**src/rtl/s2p_symbol_scheduler.sv**
```systemverilog
// Read-side sequencer for the depuncturing serial-to-parallel buffer.
// Tracks filled mother-code slots as coded bits arrive and issues read_en
// in bursts of one OFDM symbol (N_DBPS pairs). At end of frame it flushes
// the partial tail. Overflow raises a sticky error flag.
module s2p_symbol_scheduler #(
    parameter int DEPTH = 501,
    parameter int CW    = 14
) (
    input  logic       clock,
    input  logic       reset,
    input  logic       start,
    input  logic [1:0] mode,
    input  logic [1:0] mod_sel,
    input  logic       wr_valid,
    input  logic       wr_last,
    input  logic       dst_ready,
    output logic       read_en,
    output logic       sym_start,
    output logic       sym_end,
    output logic       busy,
    output logic       done,
    output logic       err
);

    typedef enum logic [2:0] {IDLE, FILL, BURST, FLUSH, DONE} state_t;

    localparam logic [CW:0] DEPTH_W = (CW+1)'(DEPTH);

    state_t        state;
    logic [1:0]    mode_q;
    logic [CW-1:0] ndbps;
    logic [CW-1:0] avail;
    logic [CW-1:0] pair_cnt;
    logic [1:0]    pat;
    logic          last_seen;
    logic          first_rd;

    logic          wr_acc;
    logic [1:0]    add;
    logic [1:0]    pat_nxt;
    logic [CW:0]   sum;
    logic [CW:0]   diff;
    logic          ovf;
    logic [CW-1:0] avail_nxt;
    logic [CW:0]   need;
    logic [CW:0]   half_up;

    // Data bits per symbol for a puncture rate / constellation pair.
    // Illegal rate 3 is folded to rate 1/2.
    function automatic logic [CW-1:0] ndbps_lut(input logic [1:0] m, input logic [1:0] s);
        logic [CW-1:0] r;
        case ({m, s})
            4'b01_00: r = CW'(36);
            4'b01_01: r = CW'(72);
            4'b01_10: r = CW'(144);
            4'b01_11: r = CW'(216);
            4'b10_00: r = CW'(32);
            4'b10_01: r = CW'(64);
            4'b10_10: r = CW'(128);
            4'b10_11: r = CW'(192);
            default: begin
                case (s)
                    2'd0:    r = CW'(24);
                    2'd1:    r = CW'(48);
                    2'd2:    r = CW'(96);
                    default: r = CW'(144);
                endcase
            end
        endcase
        return r;
    endfunction

    // Mealy read strobe and per-burst markers; status follows state.
    assign read_en   = ((state == BURST) || (state == FLUSH)) && dst_ready;
    assign sym_start = read_en && first_rd;
    assign sym_end   = read_en && (pair_cnt == CW'(1));
    assign busy      = (state != IDLE);
    assign done      = (state == DONE);

    // Slot accounting: expand each written bit to its mother-code slots, retire two per read.
    always_comb begin
        wr_acc  = wr_valid && ((state == FILL) || (state == BURST) || (state == FLUSH));
        add     = 2'd0;
        pat_nxt = pat;
        if (wr_acc) begin
            case (mode_q)
                2'd1: begin
                    add     = (pat == 2'd2) ? 2'd3 : 2'd1;
                    pat_nxt = (pat == 2'd3) ? 2'd0 : pat + 2'd1;
                end
                2'd2: begin
                    add     = (pat == 2'd2) ? 2'd2 : 2'd1;
                    pat_nxt = (pat == 2'd2) ? 2'd0 : pat + 2'd1;
                end
                default: begin
                    add     = 2'd1;
                    pat_nxt = 2'd0;
                end
            endcase
        end
        sum = {1'b0, avail} + {{(CW-1){1'b0}}, add};
        if (read_en)
            diff = (sum >= (CW+1)'(2)) ? sum - (CW+1)'(2) : '0;
        else
            diff = sum;
        ovf       = (diff > DEPTH_W);
        avail_nxt = ovf ? DEPTH_W[CW-1:0] : diff[CW-1:0];
        need      = {ndbps, 1'b0};
        half_up   = ({1'b0, avail} + (CW+1)'(1)) >> 1;
    end

    // Frame sequencer plus slot/pair bookkeeping.
    always_ff @(posedge clock) begin
        if (reset) begin
            state     <= IDLE;
            mode_q    <= 2'd0;
            ndbps     <= '0;
            avail     <= '0;
            pair_cnt  <= '0;
            pat       <= 2'd0;
            last_seen <= 1'b0;
            first_rd  <= 1'b0;
            err       <= 1'b0;
        end else begin
            if ((state == FILL) || (state == BURST) || (state == FLUSH)) begin
                avail <= avail_nxt;
                pat   <= pat_nxt;
                if (ovf)
                    err <= 1'b1;
                if (wr_acc && wr_last)
                    last_seen <= 1'b1;
            end
            case (state)
                IDLE: begin
                    if (start) begin
                        mode_q    <= (mode == 2'd3) ? 2'd0 : mode;
                        ndbps     <= ndbps_lut(mode, mod_sel);
                        avail     <= '0;
                        pat       <= 2'd0;
                        pair_cnt  <= '0;
                        last_seen <= 1'b0;
                        state     <= FILL;
                    end
                end
                FILL: begin
                    if (({1'b0, avail} >= need) && dst_ready) begin
                        state    <= BURST;
                        pair_cnt <= ndbps;
                        first_rd <= 1'b1;
                    end else if (last_seen && ({1'b0, avail} < need)) begin
                        if (avail != '0) begin
                            state    <= FLUSH;
                            pair_cnt <= half_up[CW-1:0];
                            first_rd <= 1'b1;
                        end else begin
                            state <= DONE;
                        end
                    end
                end
                BURST, FLUSH: begin
                    if (read_en) begin
                        pair_cnt <= pair_cnt - CW'(1);
                        first_rd <= 1'b0;
                        if (pair_cnt == CW'(1))
                            state <= (state == BURST) ? FILL : DONE;
                    end
                end
                DONE:    state <= IDLE;
                default: state <= IDLE;
            endcase
        end
    end

endmodule

```
**config.mk**
```make
export PLATFORM = asap7
export DESIGN_NAME = s2p_symbol_scheduler
export DESIGN_NICKNAME = d
export VERILOG_FILES = /design/src/rtl/s2p_symbol_scheduler.sv
export SDC_FILE = /design/constraint.sdc
export NUM_CORES = 1
export LEC_CHECK = 0
export ABC_AREA = 1
export BUFFER_PORTS_ARGS = -buffer_cell BUFx2_ASAP7_75t_R
export CAP_MARGIN = 20
export CORE_MARGIN = 2
export CORE_UTILIZATION = 35
export CORNER = TC
export CTS_CLUSTER_SIZE = 8
export DETAILED_ROUTE_END_ITERATION = 10
export GPL_ROUTABILITY_DRIVEN = 1
export HOLD_SLACK_MARGIN = 3.0
export PLACE_DENSITY = 0.62
export SYNTH_ARGS = -nofsm -noshare
export SYNTH_HDL_FRONTEND = slang
export SYNTH_SLANG_ARGS = --single-unit
export TNS_END_PERCENT = 1
```
**constraint.sdc**
```tcl
# times in ps, capacitances in fF
create_clock -name clock -period 510 [get_ports clock]
set_input_delay 51 -clock clock [delete_from_list [all_inputs] [get_ports clock]]
set_output_delay 51 -clock clock [all_outputs]
set_load 2 [all_outputs]
```
==> reports/results.ini, run 1 <==
[outcome]
status=finished with violations
violations_in_the_final_reports=setup timing

[placed_design]
place.gp.congestion=0.552
place_area_um2=61.8
buffer_ports.inserted=15
post-place-ws_ps=-10.6
hpwl_um=918
placedCellCount=611

[route]
detail_route.wl_per_cell_um=1.78
route.vias.total=4138
postRouteWirelength_mm=1.11
detail-route-antenna-nets=0
remaining_drc_errors=0
viasPerCell=6.63
drt_pass1_iterations=3
dr.first_iter.drc_count=86

[die]
core_area_um2=156
fp-row-count=46
initial_core_utilization_pct=35.9
die-area_um2=278
io-pin-count=16
die_height_um=16.7
horizontal_die_dimension_um=16.7

[pwr]
seq_power_share_pct=22.9
power.ir.vdd_worst_v=0.00295
power.static_leakage_nw=61.0
share_comb_of_total_power_pct=64.5
clock_power_share_pct=12.7
power_per_cell_area_nw_per_um2=11900
p_sw_mw=0.352
cellInternalPower_mw=0.413
power_switching_share_pct=46.0

[synthesis]
synth_nets=497
syn_area_um2=56.1
synth_top_area_share_pct=22.9
syn-mean-instance-area_um2=0.115
synth.area.top_cells=DFFHQNx1, NOR2x1, AOI21x1
post_synth_inst_count=486
seq_area_frac_synth_pct=22.9
yosysWarningCount=1
synth_seq_cells=44
netlist-cell-type-count=38
synth_largest_area_cell=DFFHQNx1

[sta]
clock.fmax_ghz=1.94
final_period_minus_worst_setup_slack_ps=515
setup_slack_ps=-4.95
fin_worst_hold_slack_ps=12.9
maxSlewHeadroom_pct=56.4
setup_viol_count_final=9
rsz0062_at_grt=true
hold_violations=0
finalClockSkew_ps=4.54
timing.setup.tns_ps=-33.3
share_of_the_clock_period_used_by_the_worst_path_after_layout_pct=101
max_slew.worst_pin.slew_ps=140
report.final.slew_viol_count=0

[clock_tree]
worst_skew_pair.late_latency_ps=60
postCtsHoldBufs=0
numCtsBuffers=5
clock_sinks=44
clock_tree.buffer_depth=2
cts_root_buf=BUFx4
clock_tree.htree_level_count=2
cts_tree=done
worst_setup_hold_path_clk_slew_ps=28

[final_layout]
flow.area_growth_from_synthesis_pct=14.4
finalNetCount=542
most-common-layout-cells=INVx1, NOR2x1, DFFHQNx1
fin_cells=624
drive_above_1_share_pct=27.8
num_antenna_cells=0
layout.cells.most_common=INVx1
final_area_um2=64.2
final.fill_count=780

[grt]
via_count_of_the_first_global_routing_pass=3848
grt_start_max_net_pins=28
grt.overflow.total=0
grt.total_usage_pct=4.90
global_route_wire_length_before_repair_mm=1.82

[flow_run]
max-cap-violations=0

[setup_path]
timing.critical_path.to_type=flop
crit_path_max_fanout=7
worst-endpoint-arrival_ps=570
critical_path_required_ps=565
timing_worst_setup_path_type=reg -> reg
slack_of_the_worst_reg_to_reg_path_ps=-5
setup.worst_path.start_class=flop

[min_path]
min-delay-path-class=in -> reg

[layout make-up]
| class | instances | area, µm² | area share, % |
|---|---|---|---|
| well taps | 92 | 2.68 | 4.18 |
| multi-input cells | 358 | 39.3 | 61.2 |
| repair buffers | 56 | 4.86 | 7.56 |
| clock buffers | 8 | 1.50 | 2.34 |
| inverters | 66 | 3.05 | 4.75 |
| flip-flops and latches | 44 | 12.8 | 20.0 |
[path summary, 6_finish.rpt]
| kind | from | end | cells after the start |
|---|---|---|---|
| min | wr_last | last_seen | 3 |
| min reg2reg | last_seen | last_seen | 1 |
| max reg2reg | state[0] | avail[0] | 20 |
| max | state[0] | avail[0] | 20 |
[metrics by stage]
| step | power, mW | util [%] |
|---|---|---|
| finish | 0.765 | 41.1 |
| global route | 0.797 | 41.1 |
| CTS | 0.766 | 40.8 |
| detailed placement | 0.667 | 39.6 |
| global placement | 0.663 | 39.6 |
| floorplan | 0.594 | - |
[synth_stat cells, drive strengths merged]
master / number
XOR2: 15
NAND2: 40
AND3: 20
AND2: 23
AO21: 42
AOI21: 40
NAND3: 20
OAI22: 1
OAI21: 20
AND4: 9
AOI211: 4
OR4: 5
XNOR2: 3
INV: 66
AOI22: 3
OA211: 2
AO22: 3
AND5: 3
BUF: 18
NOR3: 6
AO32: 6
DFFHQN: 44
OR3: 8
NOR2: 63
OA21: 20
FA: 1
AOI221: 1
[metal layers]
layer | track usage [%] | vias to the layer above | wire [µm]
M2 | 11.3 | 2271 | 483
M5 | 1.04 | 0 | 13
M1 | - | 1717 | -
M6 | 0 | 0 | 0
M4 | 1.24 | 8 | 72
M7 | 0 | - | 0
M3 | 9.91 | 142 | 542
[power groups by stage]
| stage | registers (mW) | clock network, mW | logic (mW) |
|---|---|---|---|
| floorplan | 0.169 | 0 | 0.426 |
| global placement | 0.179 | 0 | 0.484 |
| detailed placement | 0.180 | 0 | 0.487 |
| CTS | 0.175 | 0.0980 | 0.493 |
| global route | 0.177 | 0.101 | 0.518 |
| finish | 0.175 | 0.0968 | 0.493 |
[what timing repair did]
item	CTS	global route
setup endpoints to repair	10	10
pin swaps	9	3
setup buffers	3	2
resized for setup	2	3
[critical path: stages (launching register included)]
cell	delay (ps)
DFFHQNx1	56
AND2x2	29
NOR2x2	13
AND2x4	21
INVx2	7
AO21x1	25
NOR2x1	19
FAx1	33
BUFx3	31
XOR2x2	38
NOR2x2	15
BUFx3	24
NAND3x2	17
XNOR2x2	43
OAI21x1	10
NOR2x1	15
NAND3x1	18
AOI21x1	13
OAI21x1	31
AND2x4	36
AOI21x1	11
[state kept, by name, indices dropped and copies added (netlist names)]
signal     cells
last_seen      1
first_rd       1
state          3
err            1
pat            2
avail         14
pair_cnt      14
ndbps          6
mode_q         2
[cells by family after synthesis]
logic type	share of synthesized area, %
and+or+nand+nor	35.5
AOI/OAI and AO/OA	27.7
buffers and inverters	8.47
DFF	22.9
xor gates and xnor gates	5.17
adders and majority gates	0.364
(Power assumes the default switching activity.)
==> run 2: changes to the inputs <==
--- a/config.mk
+++ b/config.mk
@@ -15,7 +15,7 @@
 export DETAILED_ROUTE_END_ITERATION = 10
 export GPL_ROUTABILITY_DRIVEN = 1
 export HOLD_SLACK_MARGIN = 3.0
-export PLACE_DENSITY = 0.62
+export PLACE_DENSITY = 0.6
 export SYNTH_ARGS = -nofsm -noshare
 export SYNTH_HDL_FRONTEND = slang
 export SYNTH_SLANG_ARGS = --single-unit
==> constraint.sdc (replaced) <==
# times in ps, capacitances in fF
create_clock -name clock -period 520 [get_ports clock]
set_input_delay 52 -clock clock [delete_from_list [all_inputs] [get_ports clock]]
set_output_delay 52 -clock clock [all_outputs]
set_load 2 [all_outputs]
==> run 2 against run 1 <==
Against the previous run:
- the flow now finishes without violations
- wire length increased by 3.8%
- register-to-register slack improved by 10 ps
- first-iteration DRC count decreased by 40%
- clock skew decreased by 1.1 ps
- hold slack improved by 0.25 ps
- critical path depth unchanged
==> reports/results.ini, run 2 (synthesized netlist as in run 1, its figures left out) <==
[outcome]
status=finished clean  ; was finished with violations

[clock_tree]
clock_sinks=44  ; unchanged
clock_tree.htree_level_count=2  ; unchanged
postCtsHoldBufs=0  ; unchanged
cts_tree=done  ; unchanged
cts_root_buf=BUFx4  ; unchanged
worst_skew_pair.late_latency_ps=59  ; was 60 ps
clock_tree.buffer_depth=2  ; unchanged
worst_setup_hold_path_clk_slew_ps=28  ; about the same
numCtsBuffers=5  ; unchanged

[sta]
rsz0062_at_grt=true  ; unchanged
setup_slack_ps=5.48  ; was -4.95 ps
report.final.slew_viol_count=0  ; unchanged
clock.fmax_ghz=1.94  ; about the same
final_period_minus_worst_setup_slack_ps=515  ; about the same
finalClockSkew_ps=3.41  ; was 4.54 ps
max_slew.worst_pin.slew_ps=146  ; was 140 ps
timing.setup.tns_ps=0  ; was -33.3 ps
fin_worst_hold_slack_ps=13.2  ; was 12.9 ps
share_of_the_clock_period_used_by_the_worst_path_after_layout_pct=98.9  ; was 101%
maxSlewHeadroom_pct=54.4  ; was 56.4%
hold_violations=0  ; unchanged
setup_viol_count_final=0  ; was 9

[final_layout]
layout.cells.most_common=INVx1  ; unchanged
flow.area_growth_from_synthesis_pct=13.2  ; was 14.4%
num_antenna_cells=0  ; unchanged
layout_top_registers=avail: 14 flops, pair_cnt: 14 flops, ndbps: 6 flops  ; unchanged
finalNetCount=534  ; was 542
most-common-layout-cells=INVx1, NOR2x1, DFFHQNx1  ; unchanged
drive_above_1_share_pct=27.3  ; was 27.8%

[pwr]
power.ir.vdd_worst_v=0.00306  ; was 0.00295 V
power.static_leakage_nw=59.1  ; was 61.0 nW
power_per_cell_area_nw_per_um2=11700  ; was 11900 nW/µm²

[route]
postRouteWirelength_mm=1.15  ; was 1.11 mm
drt_pass1_iterations=3  ; unchanged
viasPerCell=6.74  ; was 6.63
dr.first_iter.drc_count=52  ; was 86
remaining_drc_errors=0  ; unchanged
route.vias.total=4153  ; was 4138
route.layer.m2.wl_um=468  ; was 483 µm
m4_wirelength_um=62  ; was 72 µm
detail_route.wl_per_cell_um=1.87  ; was 1.78 µm
m3RoutedLength_um=605  ; was 542 µm
detail-route-antenna-nets=0  ; unchanged

[placed_design]
post-place-ws_ps=-9.29  ; was -10.6 ps
place.gp.congestion=0.566  ; was 0.552
buffer_ports.inserted=15  ; unchanged
hpwl_um=924  ; was 918 µm

[die]
io-pin-count=16  ; unchanged
initial_core_utilization_pct=35.9  ; unchanged
horizontal_die_dimension_um=16.7  ; unchanged
die-area_um2=278  ; unchanged
die_height_um=16.7  ; unchanged
core_area_um2=156  ; unchanged
fp-row-count=46  ; unchanged

[flow_run]
max-cap-violations=0  ; unchanged

[setup_path]
slack_of_the_worst_reg_to_reg_path_ps=5  ; was -5 ps
logic_depth_of_the_worst_register_to_register_path=20  ; unchanged
critical_path_required_ps=567  ; was 565 ps
crit-reg2reg-capture=avail[2]  ; was avail[0]
timing_worst_setup_path_type=reg -> reg  ; unchanged
crit_path_max_fanout=7  ; unchanged
timing.critical_path.to_type=flop  ; unchanged
worstReg2RegStart=state[0]  ; unchanged
worst-endpoint-arrival_ps=562  ; was 570 ps
setup.worst_path.end=avail[2]  ; was avail[0]
setup.worst_path.start_class=flop  ; unchanged
cp-startpoint=state[0]  ; unchanged

[grt]
grt.overflow.total=0  ; unchanged
via_count_of_the_first_global_routing_pass=4024  ; was 3848
grt_start_max_net_pins=25  ; was 28
grt.total_usage_pct=5.14  ; was 4.90%
global_route_wire_length_before_repair_mm=1.92  ; was 1.82 mm

[min_path]
holdPathStages=3  ; unchanged
min-delay-path-class=in -> reg  ; unchanged

## run 2: power breakdown
part	switching (mW)	internal, mW
Combinational	0.281	0.207
Sequential	0.0336	0.141
Clock	0.0371	0.0454
## run 2: per-layer routing
| metal | up-vias | share of wire (%) | GRT usage, % |
|---|---|---|---|
| M1 | 1699 | - | - |
| M2 | 2300 | 41 | 11.5 |
| M3 | 141 | 52 | 10.9 |
| M4 | 13 | 5.4 | 0.951 |
| M5 | 0 | 1.6 | 1.18 |
| M6 | 0 | 0 | 0 |
| M7 | - | 0 | 0 |
## run 2: worst min path at each step
| stage | start | endpoint | slack (ps) |
|---|---|---|---|
| final | wr_last | last_seen | 13 |
| after global routing | wr_last | last_seen | 10 |
| after CTS | wr_last | last_seen | 12 |
| after detailed placement | ndbps[7] | ndbps[7] | 60 |
| after global placement | ndbps[7] | ndbps[7] | 59 |
| after floorplan | last_seen | last_seen | 54 |
## run 2: layout make-up
class                   instances  area, µm²
clock buffers                   7       1.15
multi-input cells             358       39.5
well taps                      92       2.68
inverters                      66       3.05
flip-flops and latches         44       12.8
fillers                       754       92.8
repair buffers                 48       4.21
clock inverters                 1     0.0729
## run 2: repair_timing
action	in CTS	in global routing
gates cloned	0	0
setup endpoints to repair	10	10
endpoints found under the hold margin	0	0
resized for setup	5	4
setup buffers	9	6
pin swaps	12	17
## run 2: per-stage QoR
step	total power [mW]	instances	utilization, %	area, µm²
floorplan	0.583	486	-	56.6
global placement	0.633	593	38.5	60.2
detailed placement	0.637	593	38.5	60.2
CTS	0.736	610	40.1	62.7
global route	0.775	616	40.6	63.5
finish	0.745	616	40.6	63.5
## run 2: critical path, stage by stage (launching register included)
cell      delay (ps)
DFFHQNx1          58
AND2x2            28
NOR2x2            13
AND2x4            22
INVx2              8
AO21x1            19
NOR2x1            18
FAx1              42
NOR2x2            36
XOR2x2            37
BUFx3             23
NAND2x1           14
NOR2x1            17
NAND2x2           18
NOR3x1            21
AOI21x1           20
OAI21x1           13
AOI21x1           15
OAI21x1           23
AND2x4            36
AOI21x1           15
==> run 3: changes to the inputs <==
--- a/config.mk
+++ b/config.mk
@@ -8,6 +8,7 @@
 export ABC_AREA = 1
 export BUFFER_PORTS_ARGS = -buffer_cell BUFx2_ASAP7_75t_R
 export CAP_MARGIN = 20
+export CORE_ASPECT_RATIO = 0.8
 export CORE_MARGIN = 2
 export CORE_UTILIZATION = 35
 export CORNER = TC
==> run 3 against run 2 <==
Against the previous run:
- worst setup slack got worse by 1.2 ps
- critical endpoint is now avail[6]
- clock-buffer cell count fell by 1
- global-route usage fell by 0.058 points
- combinational power barely moved
- via count rose by 0.34%
- largest power group unchanged
- non-clock buffer count fell by 2
- utilization fell by 0.39 points
==> reports/results.ini, run 3 (synthesized netlist as in run 1, its figures left out) <==
[outcome]
status=finished clean  ; unchanged

[clock_tree]
cts_root_buf=BUFx4  ; unchanged
clock_tree.htree_level_count=2  ; unchanged
clock_sinks=44  ; unchanged
worst_skew_pair.late_latency_ps=61  ; was 59 ps
numCtsBuffers=5  ; unchanged
worst_setup_hold_path_clk_slew_ps=29  ; was 28 ps
cts_tree=done  ; unchanged
clock_tree.buffer_depth=2  ; unchanged
postCtsHoldBufs=0  ; unchanged

[setup_path]
sum_of_buffers_and_inverters_on_the_critical_path=3  ; was 2
crit_path_max_fanout=7  ; unchanged
critical_path_required_ps=578  ; was 567 ps
setup.worst_path.start_class=flop  ; unchanged
crit_path_max_incr_delay_ps=60  ; was 58 ps
crit_family=simple AND/OR/NAND/NOR gates  ; unchanged
timing.critical_path.to_type=flop  ; unchanged
worst_path_max_delay_cell=DFFHQNx1  ; unchanged
worst-endpoint-arrival_ps=573  ; was 562 ps
critical_path.most_common_cell=AND2x4  ; was AOI21x1
crit_path_cell_trace=AND2x4, NOR2x2, AND2x4, INVx3, AO21x1, NOR2x1, FAx1, BUFx3, XOR2x2, NOR2x2, BUFx6f, NAND3x2, XNOR2x2, OAI21x1, NOR2x1, NAND3x1, AOI21x1, OAI21x1, AND2x4, AOI21x1  ; was AND2x2, NOR2x2, AND2x4, INVx2, AO21x1, NOR2x1, FAx1, NOR2x2, XOR2x2, BUFx3, NAND2x1, NOR2x1, NAND2x2, NOR3x1, AOI21x1, OAI21x1, AOI21x1, OAI21x1, AND2x4, AOI21x1
timing_worst_setup_path_type=reg -> reg  ; unchanged

[pwr]
power_per_cell_area_nw_per_um2=11700  ; about the same
power.static_leakage_nw=58.6  ; was 59.1 nW
totalPowerFinal_mw=0.735  ; was 0.745 mW
power.ir.vdd_worst_v=0.00416  ; was 0.00306 V

[final_layout]
layout.cells.most_common=INVx1  ; unchanged
flow.area_growth_from_synthesis_pct=11.9  ; was 13.2%
finalNetCount=532  ; was 534
final.fill_count=803  ; was 754
drive_above_1_share_pct=27.0  ; was 27.3%
layout_top_registers=avail: 14 flops, pair_cnt: 14 flops, ndbps: 6 flops  ; unchanged
final_area_um2=62.8  ; was 63.5 µm²
num_antenna_cells=0  ; unchanged
most-common-layout-cells=INVx1, NOR2x1, DFFHQNx1  ; unchanged

[sta]
clock.fmax_ghz=1.94  ; about the same
report.final.slew_viol_count=0  ; unchanged
timing.setup.tns_ps=0  ; unchanged
setup_viol_count_final=0  ; unchanged
rsz0062_at_grt=true  ; unchanged
finalClockSkew_ps=4.38  ; was 3.41 ps
max_slew.worst_pin.slew_ps=139  ; was 146 ps
hold_violations=0  ; unchanged
share_of_the_clock_period_used_by_the_worst_path_after_layout_pct=99.2  ; was 98.9%
maxSlewHeadroom_pct=56.6  ; was 54.4%
final_period_minus_worst_setup_slack_ps=516  ; was 515 ps

[die]
horizontal_die_dimension_um=18.2  ; was 16.7 µm
fp-row-count=41  ; was 46
initial_core_utilization_pct=36.0  ; was 35.9%
core_area_um2=156  ; about the same
die_height_um=15.3  ; was 16.7 µm
io-pin-count=16  ; unchanged
die-area_um2=278  ; about the same

[grt]
global_route_wire_length_before_repair_mm=1.85  ; was 1.92 mm
grt_start_max_net_pins=25  ; unchanged
grt.overflow.total=0  ; unchanged
via_count_of_the_first_global_routing_pass=3768  ; was 4024
grt.total_usage_pct=5.08  ; was 5.14%

[route]
route.vias.total=4167  ; was 4153
detail_route.wl_per_cell_um=1.94  ; was 1.87 µm
postRouteWirelength_mm=1.17  ; was 1.15 mm
viasPerCell=6.90  ; was 6.74
detail-route-antenna-nets=0  ; unchanged
drt_pass1_iterations=2  ; was 3
remaining_drc_errors=0  ; unchanged
dr.first_iter.drc_count=79  ; was 52

[placed_design]
place_area_um2=60.2  ; unchanged
place.gp.congestion=0.578  ; was 0.566
hpwl_um=942  ; was 924 µm
buffer_ports.inserted=15  ; unchanged

[min_path]
min-delay-path-class=in -> reg  ; unchanged

[flow_run]
max-cap-violations=0  ; unchanged

-- run 3: worst paths after layout --
kind / startpoint / end / slack (ps) / cells after the start
worst min register to register: last_seen / last_seen / 59 / 1
worst min-delay path: wr_last / last_seen / 13 / 3
worst max register to register: state[0] / avail[6] / 4 / 20
worst max-delay path: state[0] / avail[6] / 4 / 20
-- run 3: area by class of cell --
cell class / count / area [µm²] / share of cell area [%]
clock inverter: 2 / 0.190 / 0.302
sequential: 44 / 12.8 / 20.4
timing repair buffer: 46 / 3.92 / 6.25
tap: 82 / 2.39 / 3.81
multi-input combinational: 358 / 39.4 / 62.8
clock buffer: 6 / 0.948 / 1.51
inverter: 66 / 3.08 / 4.90
-- run 3: through the flow --
step	hold WS [ps]	utilization, %	std cells	setup WS, ps
finish	13.3	40.2	604	4.29
global route	11.9	40.2	604	-14.5
CTS	12.0	39.6	597	0.360
detailed placement	60.3	38.6	587	-11.9
global placement	59.7	38.6	587	-1.67
floorplan	54.0	-	486	-34.6
-- run 3: metal layers --
layer	vias to the layer above	routed length, µm	global-route usage, %
M2	2306	541	13.0
M6	0	0	0
M3	149	535	9.24
M4	15	79	1.53
M7	-	0	0
M1	1697	-	-
M5	0	15	0.931
-- run 3: worst reg2reg max path, stage delays in order, from the launching register on --
cell and delay, ps:
DFFHQNx1 60, AND2x4 28, NOR2x2 11, AND2x4 22, INVx3 7, AO21x1 25
NOR2x1 19, FAx1 34, BUFx3 31, XOR2x2 39, NOR2x2 18, BUFx6f 23
NAND3x2 15, XNOR2x2 43, OAI21x1 10, NOR2x1 17, NAND3x1 16, AOI21x1 13
OAI21x1 33, AND2x4 36, AOI21x1 12
-- run 3: power by group --
part / internal [mW] / switching (mW) / total, mW
clock: 0.0388 / 0.0385 / 0.0773
combinational: 0.202 / 0.284 / 0.486
sequential: 0.141 / 0.0321 / 0.173
total: 0.381 / 0.354 / 0.735
-- run 3: timing repair --
action,in CTS,in global routing
pin swaps,10,21
setup endpoints to repair,10,10
gates resized for setup,4,7
setup buffers,2,7
gates cloned,0,0
